==> src/rtl/data_matrix_psr_unit_pkg.sv <==
// Shared PSR definitions for the data matrix: image bit positions, the packed
// PSR record held on the save stack, command encoding and image helpers.
package data_matrix_psr_unit_pkg;

  localparam int PSR_PRIV_BIT = 15;
  localparam int PSR_PRI_HI   = 10;
  localparam int PSR_PRI_LO   = 8;
  localparam int PSR_N_BIT    = 2;
  localparam int PSR_Z_BIT    = 1;
  localparam int PSR_P_BIT    = 0;
  localparam int PSR_IMG_W    = 16;

  typedef struct packed {
    logic       priv;
    logic [2:0] pri;
    logic       n;
    logic       z;
    logic       p;
  } psr_t;

  localparam int PSR_W = $bits(psr_t);

  // One command per cycle; the decode order below is the arbitration order.
  typedef enum logic [2:0] {
    CMD_NONE,
    CMD_INT_ENTRY,
    CMD_RTI,
    CMD_LD_PSR,
    CMD_LD_CC
  } cmd_e;

  function automatic cmd_e decode_cmd(input logic int_entry, input logic rti,
                                      input logic ld_psr, input logic ld_cc);
    if (int_entry)   return CMD_INT_ENTRY;
    else if (rti)    return CMD_RTI;
    else if (ld_psr) return CMD_LD_PSR;
    else if (ld_cc)  return CMD_LD_CC;
    else             return CMD_NONE;
  endfunction

  function automatic logic [PSR_IMG_W-1:0] psr_to_image(input psr_t s);
    logic [PSR_IMG_W-1:0] img;
    img                         = '0;
    img[PSR_PRIV_BIT]           = s.priv;
    img[PSR_PRI_HI:PSR_PRI_LO]  = s.pri;
    img[PSR_N_BIT]              = s.n;
    img[PSR_Z_BIT]              = s.z;
    img[PSR_P_BIT]              = s.p;
    return img;
  endfunction

endpackage

==> src/rtl/data_matrix_psr_stack.sv <==
// DEPTH-entry LIFO of PSR records used across nested interrupt entry / RTI,
// with occupancy count and sticky overflow/underflow detection.
module data_matrix_psr_stack
  import data_matrix_psr_unit_pkg::*;
#(
  parameter  int DEPTH = 4,
  localparam int CNT_W = $clog2(DEPTH + 1)
) (
  input  logic             clk,
  input  logic             rst_n,
  input  logic             push_i,
  input  logic             pop_i,
  input  logic             err_clr_i,
  input  psr_t             wdata_i,
  output psr_t             rdata_o,
  output logic [CNT_W-1:0] cnt_o,
  output logic             full_o,
  output logic             empty_o,
  output logic             ovf_o,
  output logic             unf_o
);

  localparam int IDX_W = (DEPTH > 1) ? $clog2(DEPTH) : 1;

  psr_t             mem_q [DEPTH];
  logic [CNT_W-1:0] cnt_q, cnt_d;
  logic             ovf_q, ovf_d;
  logic             unf_q, unf_d;
  logic [IDX_W-1:0] wr_idx, rd_idx;
  logic             do_push, do_pop;

  assign full_o  = (cnt_q == CNT_W'(DEPTH));
  assign empty_o = (cnt_q == '0);
  assign do_push = push_i & ~full_o;
  assign do_pop  = pop_i & ~empty_o;

  // The slot above the top is where the next push lands; the top itself is one below.
  assign wr_idx  = cnt_q[IDX_W-1:0];
  assign rd_idx  = empty_o ? '0 : wr_idx - IDX_W'(1);
  assign rdata_o = mem_q[rd_idx];

  // NOTE: every always_comb output gets a default first so no path can infer a latch.
  always_comb begin
    cnt_d = cnt_q;
    if (do_push)     cnt_d = cnt_q + CNT_W'(1);
    else if (do_pop) cnt_d = cnt_q - CNT_W'(1);

    // A fresh fault in the same cycle beats the clear, so it is never lost.
    ovf_d = ovf_q & ~err_clr_i;
    unf_d = unf_q & ~err_clr_i;
    if (push_i && full_o)  ovf_d = 1'b1;
    if (pop_i  && empty_o) unf_d = 1'b1;
  end

  always_ff @(posedge clk or negedge rst_n) begin
    if (!rst_n) begin
      cnt_q <= '0;
      ovf_q <= 1'b0;
      unf_q <= 1'b0;
    end else begin
      cnt_q <= cnt_d;
      ovf_q <= ovf_d;
      unf_q <= unf_d;
    end
  end

  // NOTE: storage is deliberately left out of reset; cnt_q alone defines which entries are valid.
  always_ff @(posedge clk) begin
    if (do_push) mem_q[wr_idx] <= wdata_i;
  end

  assign cnt_o = cnt_q;
  assign ovf_o = ovf_q;
  assign unf_o = unf_q;

endmodule

==> src/rtl/data_matrix_psr_unit.sv <==
// Processor-status unit: NZP, privilege and priority registers, nested PSR save
// stack and bus image driver. Define DATA_MATRIX_PSR_TRISTATE_EN to float psr_out when ungated.
module data_matrix_psr_unit
  import data_matrix_psr_unit_pkg::*;
#(
  parameter  int DATA_W = 16,
  parameter  int DEPTH  = 4,
  localparam int CNT_W  = $clog2(DEPTH + 1)
) (
  input  logic              clk,
  input  logic              rst_n,
  input  logic [DATA_W-1:0] bus,
  input  logic              ld_cc,
  input  logic              cc_src_sel,
  input  logic              ld_psr,
  input  logic              int_entry,
  input  logic [2:0]        int_pri,
  input  logic              rti,
  input  logic              err_clr,
  input  logic              gate_psr_en,
  output logic [DATA_W-1:0] psr_out,
  output logic              reg_n,
  output logic              reg_z,
  output logic              reg_p,
  output logic              priv,
  output logic [2:0]        pri,
  output logic [CNT_W-1:0]  stk_cnt,
  output logic              stk_full,
  output logic              stk_empty,
  output logic              stk_ovf,
  output logic              stk_unf
);

  psr_t              psr_q, psr_d;
  psr_t              stk_rdata;
  cmd_e              cmd;
  logic              push, pop;
  logic              cc_n, cc_z, cc_p;
  logic [DATA_W-1:0] img;

  assign cmd = decode_cmd(int_entry, rti, ld_psr, ld_cc);

  // Derived codes treat the bus as a signed DATA_W-bit value; exactly one is set.
  assign cc_z = ~|bus;
  assign cc_n = bus[DATA_W-1];
  assign cc_p = ~cc_n & ~cc_z;

  always_comb begin
    psr_d = psr_q;
    push  = 1'b0;
    pop   = 1'b0;
    unique case (cmd)
      CMD_INT_ENTRY: begin
        // Privilege and priority change even when the push overflows.
        push       = 1'b1;
        psr_d.priv = 1'b0;
        psr_d.pri  = int_pri;
      end
      CMD_RTI: begin
        pop = 1'b1;
        if (!stk_empty) psr_d = stk_rdata;
      end
      CMD_LD_PSR: begin
        psr_d.priv = bus[PSR_PRIV_BIT];
        psr_d.pri  = bus[PSR_PRI_HI:PSR_PRI_LO];
        psr_d.n    = bus[PSR_N_BIT];
        psr_d.z    = bus[PSR_Z_BIT];
        psr_d.p    = bus[PSR_P_BIT];
      end
      CMD_LD_CC: begin
        if (cc_src_sel) {psr_d.n, psr_d.z, psr_d.p} = bus[2:0];
        else            {psr_d.n, psr_d.z, psr_d.p} = {cc_n, cc_z, cc_p};
      end
      default: ;
    endcase
  end

  // NOTE: sequential state uses non-blocking assignment so all registers update together.
  always_ff @(posedge clk or negedge rst_n) begin
    if (!rst_n) psr_q <= '0;
    else        psr_q <= psr_d;
  end

  data_matrix_psr_stack #(
    .DEPTH (DEPTH)
  ) u_stack (
    .clk       (clk),
    .rst_n     (rst_n),
    .push_i    (push),
    .pop_i     (pop),
    .err_clr_i (err_clr),
    .wdata_i   (psr_q),
    .rdata_o   (stk_rdata),
    .cnt_o     (stk_cnt),
    .full_o    (stk_full),
    .empty_o   (stk_empty),
    .ovf_o     (stk_ovf),
    .unf_o     (stk_unf)
  );

  always_comb begin
    img                  = '0;
    img[PSR_IMG_W-1:0]   = psr_to_image(psr_q);
  end

`ifdef DATA_MATRIX_PSR_TRISTATE_EN
  assign psr_out = gate_psr_en ? img : {DATA_W{1'bz}};
`else
  assign psr_out = gate_psr_en ? img : {DATA_W{1'b0}};
`endif

  assign reg_n = psr_q.n;
  assign reg_z = psr_q.z;
  assign reg_p = psr_q.p;
  assign priv  = psr_q.priv;
  assign pri   = psr_q.pri;

endmodule

==> config.mk <==
export PLATFORM = ihp-sg13g2
export DESIGN_NAME = data_matrix_psr_unit
export DESIGN_NICKNAME = d
export VERILOG_FILES = /design/src/rtl/data_matrix_psr_unit_pkg.sv /design/src/rtl/data_matrix_psr_stack.sv /design/src/rtl/data_matrix_psr_unit.sv
export SDC_FILE = /design/constraint.sdc
export NUM_CORES = 1
export LEC_CHECK = 0
export BUFFER_PORTS_ARGS = -buffer_cell sg13g2_buf_2
export CAP_MARGIN = 25
export CORE_AREA = 25 25 153 156
export CTS_CLUSTER_SIZE = 5
export DETAILED_ROUTE_END_ITERATION = 8
export DIE_AREA = 0 0 178 181
export HOLD_SLACK_MARGIN = 0.12
export PLACE_DENSITY = 0.53
export SYNTH_ARGS = -nofsm -noshare
export SYNTH_HDL_FRONTEND = slang
export SYNTH_SLANG_ARGS = --single-unit
export TNS_END_PERCENT = 20
==> constraint.sdc <==
create_clock -name clk -period 1 [get_ports clk]
set_clock_uncertainty 0.1 [all_clocks]
set_input_delay 0.1 -clock clk [delete_from_list [all_inputs] [get_ports clk]]
set_output_delay 0.1 -clock clk [all_outputs]
set_load 0.02 [all_outputs]
==> qor.yml, run 1 <==
power_frac_comb_pct: 37.1
hold_ws_ps: 152
diodes: 0
port_buffers: 48
synth-seq-area-share_pct: 49.1
ir_worst_vdd_uv: 15300
cts_tree: "built"
fanout_violations: 0
required_ps: 1020
final_max_slew_viol_count: 0
h-tree-depth: 3
p_leak_nw: 707
fin_crit_ps: 1090
synth-seq-cells: 40
start_util_pct: 24.4
avgSynthCellArea_um2: 18.4
p_clk_share_pct: 11.8
layout_common_cells: "64 x buf_2, 36 x buf_1, 34 x dfrbpq_1, 28 x mux2_1, 28 x tiehi"
routed_wl_mm: 10.2
die_y_um: 181
start_kind: "register"
dp.final_hpwl_mm: 8.08
hold_class: "in -> reg"
r2r_setup_slack_ps: -90
finalSetupViolCount: 30
crit_fanout: 5
grt_antenna_before_repair: 0
synth_area_um2: 3990
reg2reg_depth: 7
n_tap_cell: 0
synth_cells: 217
firstDrtPassIters: 4
critical_path_class: "reg -> reg"
die-area_um2: 32200
p_per_area_nw_per_um2: 1250
status: "finished with violations"
fp.dieW_um: 178
via_count: 1999
worst_skew_pair.late_latency_ps: 240
yosys.cell_types.count: 34
clockBufferDepth: 2
nets: 392
p_switching_mw: 1.90
drt_iter0_drc: 102
grt_pass1_vias: 2183
power_mw: 6.89
cts_sinks: 40
slew_headroom_pct: 92.8
holdPathStages: 5
instances_no_fill: 369
finish.utilization_pct: 33.7
hold_viol: 0
gp_congestion: 0.549
fmax_mhz: 916
tightest_slew_ps: 181
timing.final.ws_setup_ps: -92.0
r2r_end: "priv"
end_kind: "register"
grt_setup_unrepaired: "yes"
drive_above_1_share_pct: 29.0
seqPwrFrac_pct: 51.1
clkTransAtPathRegs_ps: 50
cts_buffers: 9
design_area_um2: 5500
ant_nets: 0
grt_pass1_wl_mm: 15.3
root_buffer: "buf_4"
whs_endpoint: "reg_z"
place_area_um2: 4950
cp.arrival_ps: 1110
yosysWarnings: 1
timing.final.crit_share_pct: 109
synth_flop_cell: "dfrbpq_1"
area_growth_pct: 37.8
grt_max_degree: 9
core_um2: 16300
dp.cells: 335
overflow: 0
grt.total_usage_pct: 4.45
switching_share_pct: 27.5
violations: "setup timing"
min_from: "ld_psr"
layout_commonest_cell: "buf_2"
vias_per_cell: 5.42
drc_errors: 0
row_count: 34
reg2reg_from: "u_stack.cnt_o[2]"
internal_power_mw: 4.99
post_drt_wl_per_cell_um: 27.8
pin_count: 58
maxCapViolations: 0
[synth_stat cells (2+ instances only)]
cell      count  share of area, %
a21o_1        3              0.95
a21oi_1       8               1.8
a21oi_2       2              0.73
a221oi_1     10               3.6
a22oi_1       7               1.9
and2_1        8               1.8
buf_1         9               1.6
buf_2         5               1.1
buf_8         4               2.4
dfrbpq_1     40                49
inv_1         8               1.1
inv_2         2              0.36
mux2_1       28                13
nand2_1       9               1.6
nand2_2       2              0.55
nand2b_1     10               2.3
nand2b_2      2              0.73
nand3_1       2              0.45
nor2_1       10               1.8
nor2_2        2              0.55
nor2b_1       8               1.8
nor3_1        3              0.68
nor4_1        5               1.4
o21ai_1      19               4.3
or2_1         2              0.45
[worst max path at each step]
| stage | startpoint | to | slack, ps | depth (start not counted) |
|---|---|---|---|---|
| floorplan | u_stack.cnt_o[0] | priv | -130 | 5 |
| global placement | u_stack.cnt_o[1] | pri[2] | -100 | 6 |
| detailed placement | bus[10] | reg_z | -120 | 7 |
| CTS | u_stack.cnt_o[2] | stk_full | -100 | 6 |
| global route | u_stack.cnt_o[2] | pri[0] | -160 | 7 |
| finish | u_stack.cnt_o[2] | priv | -90 | 7 |
[routing by layer]
metal / part of all wire [%] / vias to the layer above / GRT usage, % / wire length, µm
Metal1: - / 1060 / - / -
Metal2: 50 / 900 / 10.4 / 5110
Metal3: 48 / 39 / 7.59 / 4880
Metal4: 2.4 / 0 / 0.124 / 251
Metal5: 0 / - / 0 / 0
[kinds of logic after synthesis]
| group | synth area share [%] |
|---|---|
| and+or+nand+nor | 15.4 |
| AOI/OAI and AO/OA | 13.4 |
| DFF | 49.1 |
| muxes | 13.7 |
| buffers and inverters | 7.72 |
| other | 0.363 |
| xor gates and xnor gates | 0.363 |
[per-stage QoR]
step / setup TNS (ps) / setup slack [ps]
global placement: -1440 / -99.3
finish: -1240 / -92.0
CTS: -1480 / -98.2
global route: -3270 / -155
detailed placement: -1630 / -117
floorplan: -759 / -135
[power by group through the flow]
stage	clock, mW	sequential, mW	combinational (mW)
after floorplan	0	3.49	1.51
after global placement	0	3.53	2.32
after detailed placement	0	3.55	2.33
after CTS	0.827	3.52	2.51
after global routing	0.898	3.60	2.79
final	0.810	3.52	2.56
[state kept, by name (all words and copies together), names as in the netlist]
| signal | cells |
|---|---|
| u_stack.unf_o | 1 |
| reg_p | 1 |
| u_stack.ovf_o | 1 |
| u_stack.cnt_o | 3 |
| priv | 1 |
| reg_n | 1 |
| u_stack.mem_q | 28 |
| pri | 3 |
| reg_z | 1 |
[timing repair]
| action | CTS | global route |
|---|---|---|
| pin swaps | 5 | 6 |
| gates cloned | 0 | 0 |
| setup buffers | 2 | 2 |
| hold buffers | 14 | 0 |
| hold endpoints to repair | 13 | 0 |
| gates resized for setup | 13 | 10 |
| endpoints found under the setup margin | 38 | 41 |
[final cells by class]
class,count,area (µm²)
multi-input combinational,146,1730
tie,37,269
inverter,10,65.3
sequential,40,1970
timing repair buffer,120,1290
clock buffer,16,181
fill,1087,10800
[worst max-delay path, cell delays in order, from the launching register on]
cell and delay, ps:
dfrbpq_2 210, buf_8 80, nand2b_2 50, buf_2 110
mux2_1 150, a21oi_2 60, o21ai_1 90, mux2_1 110
Note: power is estimated with default switching activity, not from simulation.
==> run 2, diff against run 1 <==
--- a/config.mk
+++ b/config.mk
@@ -8,11 +8,12 @@
 export BUFFER_PORTS_ARGS = -buffer_cell sg13g2_buf_2
 export CAP_MARGIN = 25
 export CORE_AREA = 25 25 153 156
+export CTS_CLUSTER_DIAMETER = 120
 export CTS_CLUSTER_SIZE = 5
 export DETAILED_ROUTE_END_ITERATION = 8
 export DIE_AREA = 0 0 178 181
-export HOLD_SLACK_MARGIN = 0.12
 export PLACE_DENSITY = 0.53
+export SETUP_SLACK_MARGIN = 0.1
 export SYNTH_ARGS = -nofsm -noshare
 export SYNTH_HDL_FRONTEND = slang
 export SYNTH_SLANG_ARGS = --single-unit
==> run 2 against run 1 <==
Effect of this change:
- the run still ends with setup timing unresolved
- setup slack got worse by 13 ps
- hold slack lost 120 ps
- core utilization unchanged
- clock power is 0.5% lower
- sequential power barely moved
- largest power group unchanged
==> qor.yml, run 2 (synthesis gave the netlist of run 1 again) <==
grt_antenna_before_repair: 0  # unchanged
dp.final_hpwl_mm: 7.95  # was 8.08 mm
p_leak_nw: 709  # was 707 nW
clockBufferDepth: 2  # unchanged
layout_commonest_cell: "buf_2"  # unchanged
dr_wl_metal4_um: 255  # was 251 µm
cts_buffers: 9  # unchanged
nFillCells: 1080  # was 1087
crit_path_start: "u_stack.cnt_o[2]"  # unchanged
r2r_setup_slack_ps: -100  # was -90 ps
core_um2: 16300  # unchanged
gr-usage-metal3_pct: 7.44  # was 7.59%
cp_common_cell: "buf_8"  # was mux2_1
cp_num_cells: 6  # was 7
grt.total_usage_pct: 4.27  # was 4.45%
reg2reg_depth: 6  # was 7
violations: "setup timing"  # unchanged
firstDrtPassIters: 4  # unchanged
grt_pass1_wl_mm: 14.7  # was 15.3 mm
slowest_delay_ps: 210  # about the same
crit_slowest_cell: "dfrbpq_2"  # unchanged
path_delay_family: "buffers and inverters"  # was multiplexers
post_drt_wl_per_cell_um: 27.7  # was 27.8 µm
post-place-ws_ps: -117  # about the same
grt_setup_unrepaired: "yes"  # unchanged
n_tap_cell: 0  # unchanged
die-area_um2: 32200  # unchanged
metal4_usage_pct: 0.206  # was 0.124%
crit_path_end: "stk_full"  # was priv
drt_iter0_drc: 59  # was 102
worst_skew_pair.late_latency_ps: 230  # was 240 ps
start_kind: "register"  # unchanged
ant_nets: 0  # unchanged
finalSetupViolCount: 30  # unchanged
cp.arrival_ps: 900  # was 1110 ps
layout_common_cells: "55 x buf_2, 40 x buf_1, 30 x dfrbpq_1, 28 x mux2_1, 28 x tiehi"  # was 64 x buf_2, 36 x buf_1, 34 x dfrbpq_1, 28 x mux2_1, 28 x tiehi
tightest_slew_ps: 181  # about the same
root_buffer: "buf_4"  # unchanged
drive_above_1_share_pct: 31.8  # was 29.0%
die_y_um: 181  # unchanged
p_per_area_nw_per_um2: 1280  # was 1250 nW/µm²
overflow: 0  # unchanged
grt_pass1_vias: 2114  # was 2183
end_kind: "output port"  # was register
timing.final.crit_share_pct: 110  # was 109%
drt-metal2-wl_mm: 4.88  # was 5.11 mm
busiest_layer: "Metal2"  # unchanged
largest-register: "u_stack.mem_q"  # unchanged
tns_ps: -1410  # was -1240 ps
hold_class: "in -> reg"  # unchanged
grt_use_metal2_pct: 9.62  # was 10.4%
ir_worst_vdd_uv: 17800  # was 15300 µV
fmax_mhz: 905  # was 916 MHz
fanout_violations: 0  # unchanged
vias_per_cell: 5.43  # was 5.42
fp.dieW_um: 178  # unchanged
h-tree-depth: 3  # unchanged
nets: 385  # was 392
r2r_end: "pri[2]"  # was priv
reg2reg_from: "u_stack.cnt_o[1]"  # was u_stack.cnt_o[2]
cp_num_buf_inv: 4  # was 2
area_growth_pct: 37.8  # unchanged
cts_sinks: 40  # unchanged
required_ps: 800  # was 1020 ps
port_buffers: 48  # unchanged
grt_max_degree: 9  # unchanged
pin_count: 58  # unchanged
crit_fanout: 6  # was 5
routed_wl_mm: 10.0  # was 10.2 mm
fin_crit_ps: 1100  # was 1090 ps
clkTransAtPathRegs_ps: 40  # was 50 ps
critical_path_class: "reg -> out"  # was reg -> reg
row_count: 34  # unchanged
largest_register_ffs: 28  # unchanged
diodes: 0  # unchanged
crit_chain: "buf_8 > nand2b_2 > buf_1 > nor2_2 > buf_2 > buf_8"  # was buf_8 > nand2b_2 > buf_2 > mux2_1 > a21oi_2 > o21ai_1 > mux2_1
status: "finished with violations"  # unchanged
gp_congestion: 0.549  # about the same
slew_headroom_pct: 92.8  # about the same
cts_tree: "built"  # unchanged
via_count: 1967  # was 1999
maxCapViolations: 0  # unchanged
metal3_length_mm: 4.85  # was 4.88 mm
start_util_pct: 24.4  # unchanged
hold_viol: 0  # unchanged
final_max_slew_viol_count: 0  # unchanged
timing.final.ws_setup_ps: -105  # was -92.0 ps
drc_errors: 0  # unchanged
run 2: metal layers:
metal	part of all wire, %	vias to the layer above
Metal1	-	1041
Metal2	49	890
Metal3	48	32
Metal4	2.5	4
Metal5	0.37	-
run 2: layout make-up:
class,instances,area (µm²),area share (%)
flip-flops and latches,40,1980,35.9
repair buffers,113,1270,23.0
tie cells,37,269,4.88
inverters,10,65.3,1.19
multi-input cells,146,1740,31.7
clock buffers,16,181,3.30
run 2: power by group:
part           switching, mW  internal (mW)
registers              0.359           3.17
logic                   1.16           1.56
clock network          0.396          0.409
total                   1.91           5.13
run 2: repair_timing:
action,in CTS,in global routing
pin swaps,8,11
setup buffers,3,6
resized for setup,23,19
endpoints found under the setup margin,47,51
endpoints found under the hold margin,7,0
hold buffers,2,0
run 2: worst min-delay path by stage:
stage / slack [ps] / cells after the start / from / to
finish: 30 / 3 / int_pri[1] / pri[1]
global route: 30 / 3 / int_pri[1] / pri[1]
CTS: 20 / 3 / int_pri[1] / pri[1]
detailed placement: 180 / 2 / u_stack.mem_q[2][0] / u_stack.mem_q[2][0]
global placement: 180 / 2 / u_stack.mem_q[2][0] / u_stack.mem_q[2][0]
floorplan: 100 / 0 / rst_n / pri[0]
run 2: tightest hold or removal path, cell delays in order:
cell and delay (ps):
buf_2 60, a221oi_1 70, o21ai_1 70
run 2: metrics by stage:
step           utilization [%]  cell area (µm²)  power, mW  instances  hold slack [ps]
2_1_floorplan                -             4250       5.00        252             97.0
3_3_place_gp              30.3             4950       5.85        335              178
3_5_place_dp              30.3             4950       5.86        335              181
4_1_cts                   32.4             5300       6.89        356             22.6
5_1_grt                   33.7             5500       7.46        362             31.1
6_report                  33.7             5500       7.05        362             34.1
==> run 3, diff against run 2 <==
==> constraint.sdc (replaced) <==
create_clock -name clk -period 0.9 [get_ports clk]
set_clock_uncertainty 0.1 [all_clocks]
set_input_delay 0.09 -clock clk [delete_from_list [all_inputs] [get_ports clk]]
set_output_delay 0.09 -clock clk [all_outputs]
set_load 0.02 [all_outputs]
==> run 3 against run 2 <==
Effect of this change:
- the run still ends with setup timing unresolved
- core utilization up 0.65 points
- critical path depth unchanged
- sequential cell count did not move
- sequential share of layout area decreased by 0.69 points
- via count rose by 0.20%
- hold slack worse by 6.2 ps
- cell count up 3.9%
- die area did not move
- setup slack worse by 120 ps
- clock power is 12% higher
- power is 13% higher
- final area is 1.9% higher
- highest routed layer is now Metal4
==> qor.yml, run 3 (synthesis gave the netlist of run 1 again) <==
reg2reg_depth: 6  # unchanged
grt_setup_unrepaired: "yes"  # unchanged
cts_tree: "built"  # unchanged
gp_congestion: 0.556  # was 0.549
drt_iter0_drc: 63  # was 59
cts_buffers: 9  # unchanged
grt.total_usage_pct: 4.48  # was 4.27%
dp.final_hpwl_mm: 8.05  # was 7.95 mm
root_buffer: "buf_4"  # unchanged
dr_wl_metal4_um: 54  # was 255 µm
drt-metal2-wl_mm: 5.35  # was 4.88 mm
drive_above_1_share_pct: 31.4  # was 31.8%
timing.final.ws_setup_ps: -221  # was -105 ps
core_um2: 16300  # unchanged
nets: 399  # was 385
fin_crit_ps: 1120
seq_area_um2: 1980  # unchanged
end_kind: "register"  # was output port
p_per_area_nw_per_um2: 1420  # was 1280 nW/µm²
fanout_violations: 0  # unchanged
p_leak_nw: 699  # was 709 nW
vias_per_cell: 5.24  # was 5.43
hold_class: "in -> reg"  # unchanged
r2r_end: "reg_z"  # was pri[2]
maxCapViolations: 0  # unchanged
via_count: 1971  # was 1967
start_kind: "register"  # unchanged
crit_fanout: 5  # was 6
r2r_setup_slack_ps: -220  # was -100 ps
critical_path_class: "reg -> reg"  # was reg -> out
start_util_pct: 24.4  # unchanged
instances_no_fill: 376  # was 362
firstDrtPassIters: 4  # unchanged
tns_ps: -4920  # was -1410 ps
area_growth_pct: 40.5  # was 37.8%
grt_pass1_vias: 2145  # was 2114
multiInputGateArea_um2: 1740  # about the same
layout_commonest_cell: "buf_2"  # unchanged
finalSetupViolCount: 42  # was 30
fmax_mhz: 892
routed_wl_mm: 10.4  # was 10.0 mm
dp.cells: 347  # was 335
port_buffers: 48  # unchanged
min_from: "int_pri[2]"  # was int_pri[1]
whs_endpoint: "pri[2]"  # was pri[1]
topRoutingLayerUsed: "Metal4"  # was Metal5
clkTransAtPathRegs_ps: 50  # was 40 ps
grt_max_degree: 9  # unchanged
row_count: 34  # unchanged
largest_register_ffs: 28  # unchanged
ant_nets: 0  # unchanged
cts_sinks: 40  # unchanged
post_drt_wl_per_cell_um: 27.6  # was 27.7 µm
grt_antenna_before_repair: 0  # unchanged
slew_headroom_pct: 90.4  # was 92.8%
reg2reg_from: "u_stack.cnt_o[1]"  # unchanged
largest-register: "u_stack.mem_q"  # unchanged
fp.dieW_um: 178  # unchanged
final_max_slew_viol_count: 0  # unchanged
overflow: 0  # unchanged
grt_pass1_wl_mm: 15.2  # was 14.7 mm
h-tree-depth: 3  # unchanged
ir_worst_vdd_uv: 19300  # was 17800 µV
tightest_slew_ps: 240  # was 181 ps
clockBufferDepth: 2  # unchanged
hold_viol: 0  # unchanged
cp.arrival_ps: 1140  # was 900 ps
layout_common_cells: "60 x buf_2, 50 x buf_1, 30 x dfrbpq_1, 28 x mux2_1, 28 x tiehi"  # was 55 x buf_2, 40 x buf_1, 30 x dfrbpq_1, 28 x mux2_1, 28 x tiehi
worst_skew_pair.late_latency_ps: 240  # was 230 ps
diodes: 0  # unchanged
required_ps: 920  # was 800 ps
violations: "setup timing"  # unchanged
die-area_um2: 32200  # unchanged
timing.final.crit_share_pct: 125
pin_count: 58  # unchanged
n_tap_cell: 0  # unchanged
metal3_length_mm: 4.98  # was 4.85 mm
status: "finished with violations"  # unchanged
holdPathStages: 3  # unchanged
drc_errors: 0  # unchanged
finish.utilization_pct: 34.3  # was 33.7%
nFillCells: 1105  # was 1080
die_y_um: 181  # unchanged
==> run 3: routing by layer <==
layer   track usage, %  vias up
Metal5               0        -
Metal4               0        0
Metal3            7.73        6
Metal2            10.4      894
Metal1               -     1071
==> run 3: where the power goes <==
group	switching [mW]	internal [mW]
Combinational	1.36	1.79
Sequential	0.384	3.52
Clock	0.449	0.454
Total	2.19	5.76
==> run 3: timing repair <==
| item | in CTS | in global routing |
|---|---|---|
| hold buffers | 2 | 0 |
| pin swaps | 4 | 4 |
| cloned | 0 | 0 |
| setup endpoints to repair | 58 | 58 |
| endpoints found under the hold margin | 6 | 0 |
| gates resized for setup | 30 | 11 |
| setup buffers | 7 | 4 |
==> run 3: worst max-delay path, stage by stage (launching register included) <==
cell and delay, ps:
dfrbpq_2 220, buf_8 90, mux2_1 160, a22oi_1 100
o21ai_1 90, a221oi_1 140, a21oi_1 90
==> run 3: final cells by class <==
type,count,share of cell area [%]
inverters,10,1.10
multi-input cells,146,31.0
tie cells,37,4.78
flip-flops and latches,40,35.2
clock buffers,16,3.23
repair buffers,127,24.7
==> run 3: worst max-delay path by stage <==
stage	endpoint	depth (start not counted)	slack, ps	startpoint
after floorplan	priv	5	-230	u_stack.cnt_o[0]
after global placement	reg_p	6	-180	u_stack.cnt_o[2]
after detailed placement	reg_z	7	-250	bus[1]
after CTS	stk_full	5	-200	u_stack.cnt_o[0]
after global routing	reg_p	6	-280	u_stack.cnt_o[1]
final	reg_z	6	-220	u_stack.cnt_o[1]
==> run 3: stage by stage <==
| step | worst slack [ps] | hold slack, ps | cell area (µm²) | power, mW |
|---|---|---|---|---|
| finish | -221 | 27.9 | 5610 | 7.95 |
| global route | -277 | 2.73 | 5610 | 8.40 |
| CTS | -196 | 19.2 | 5530 | 7.86 |
| detailed placement | -255 | 179 | 5020 | 6.50 |
| global placement | -183 | 178 | 5020 | 6.48 |
| floorplan | -235 | 87.0 | 4260 | 5.57 |
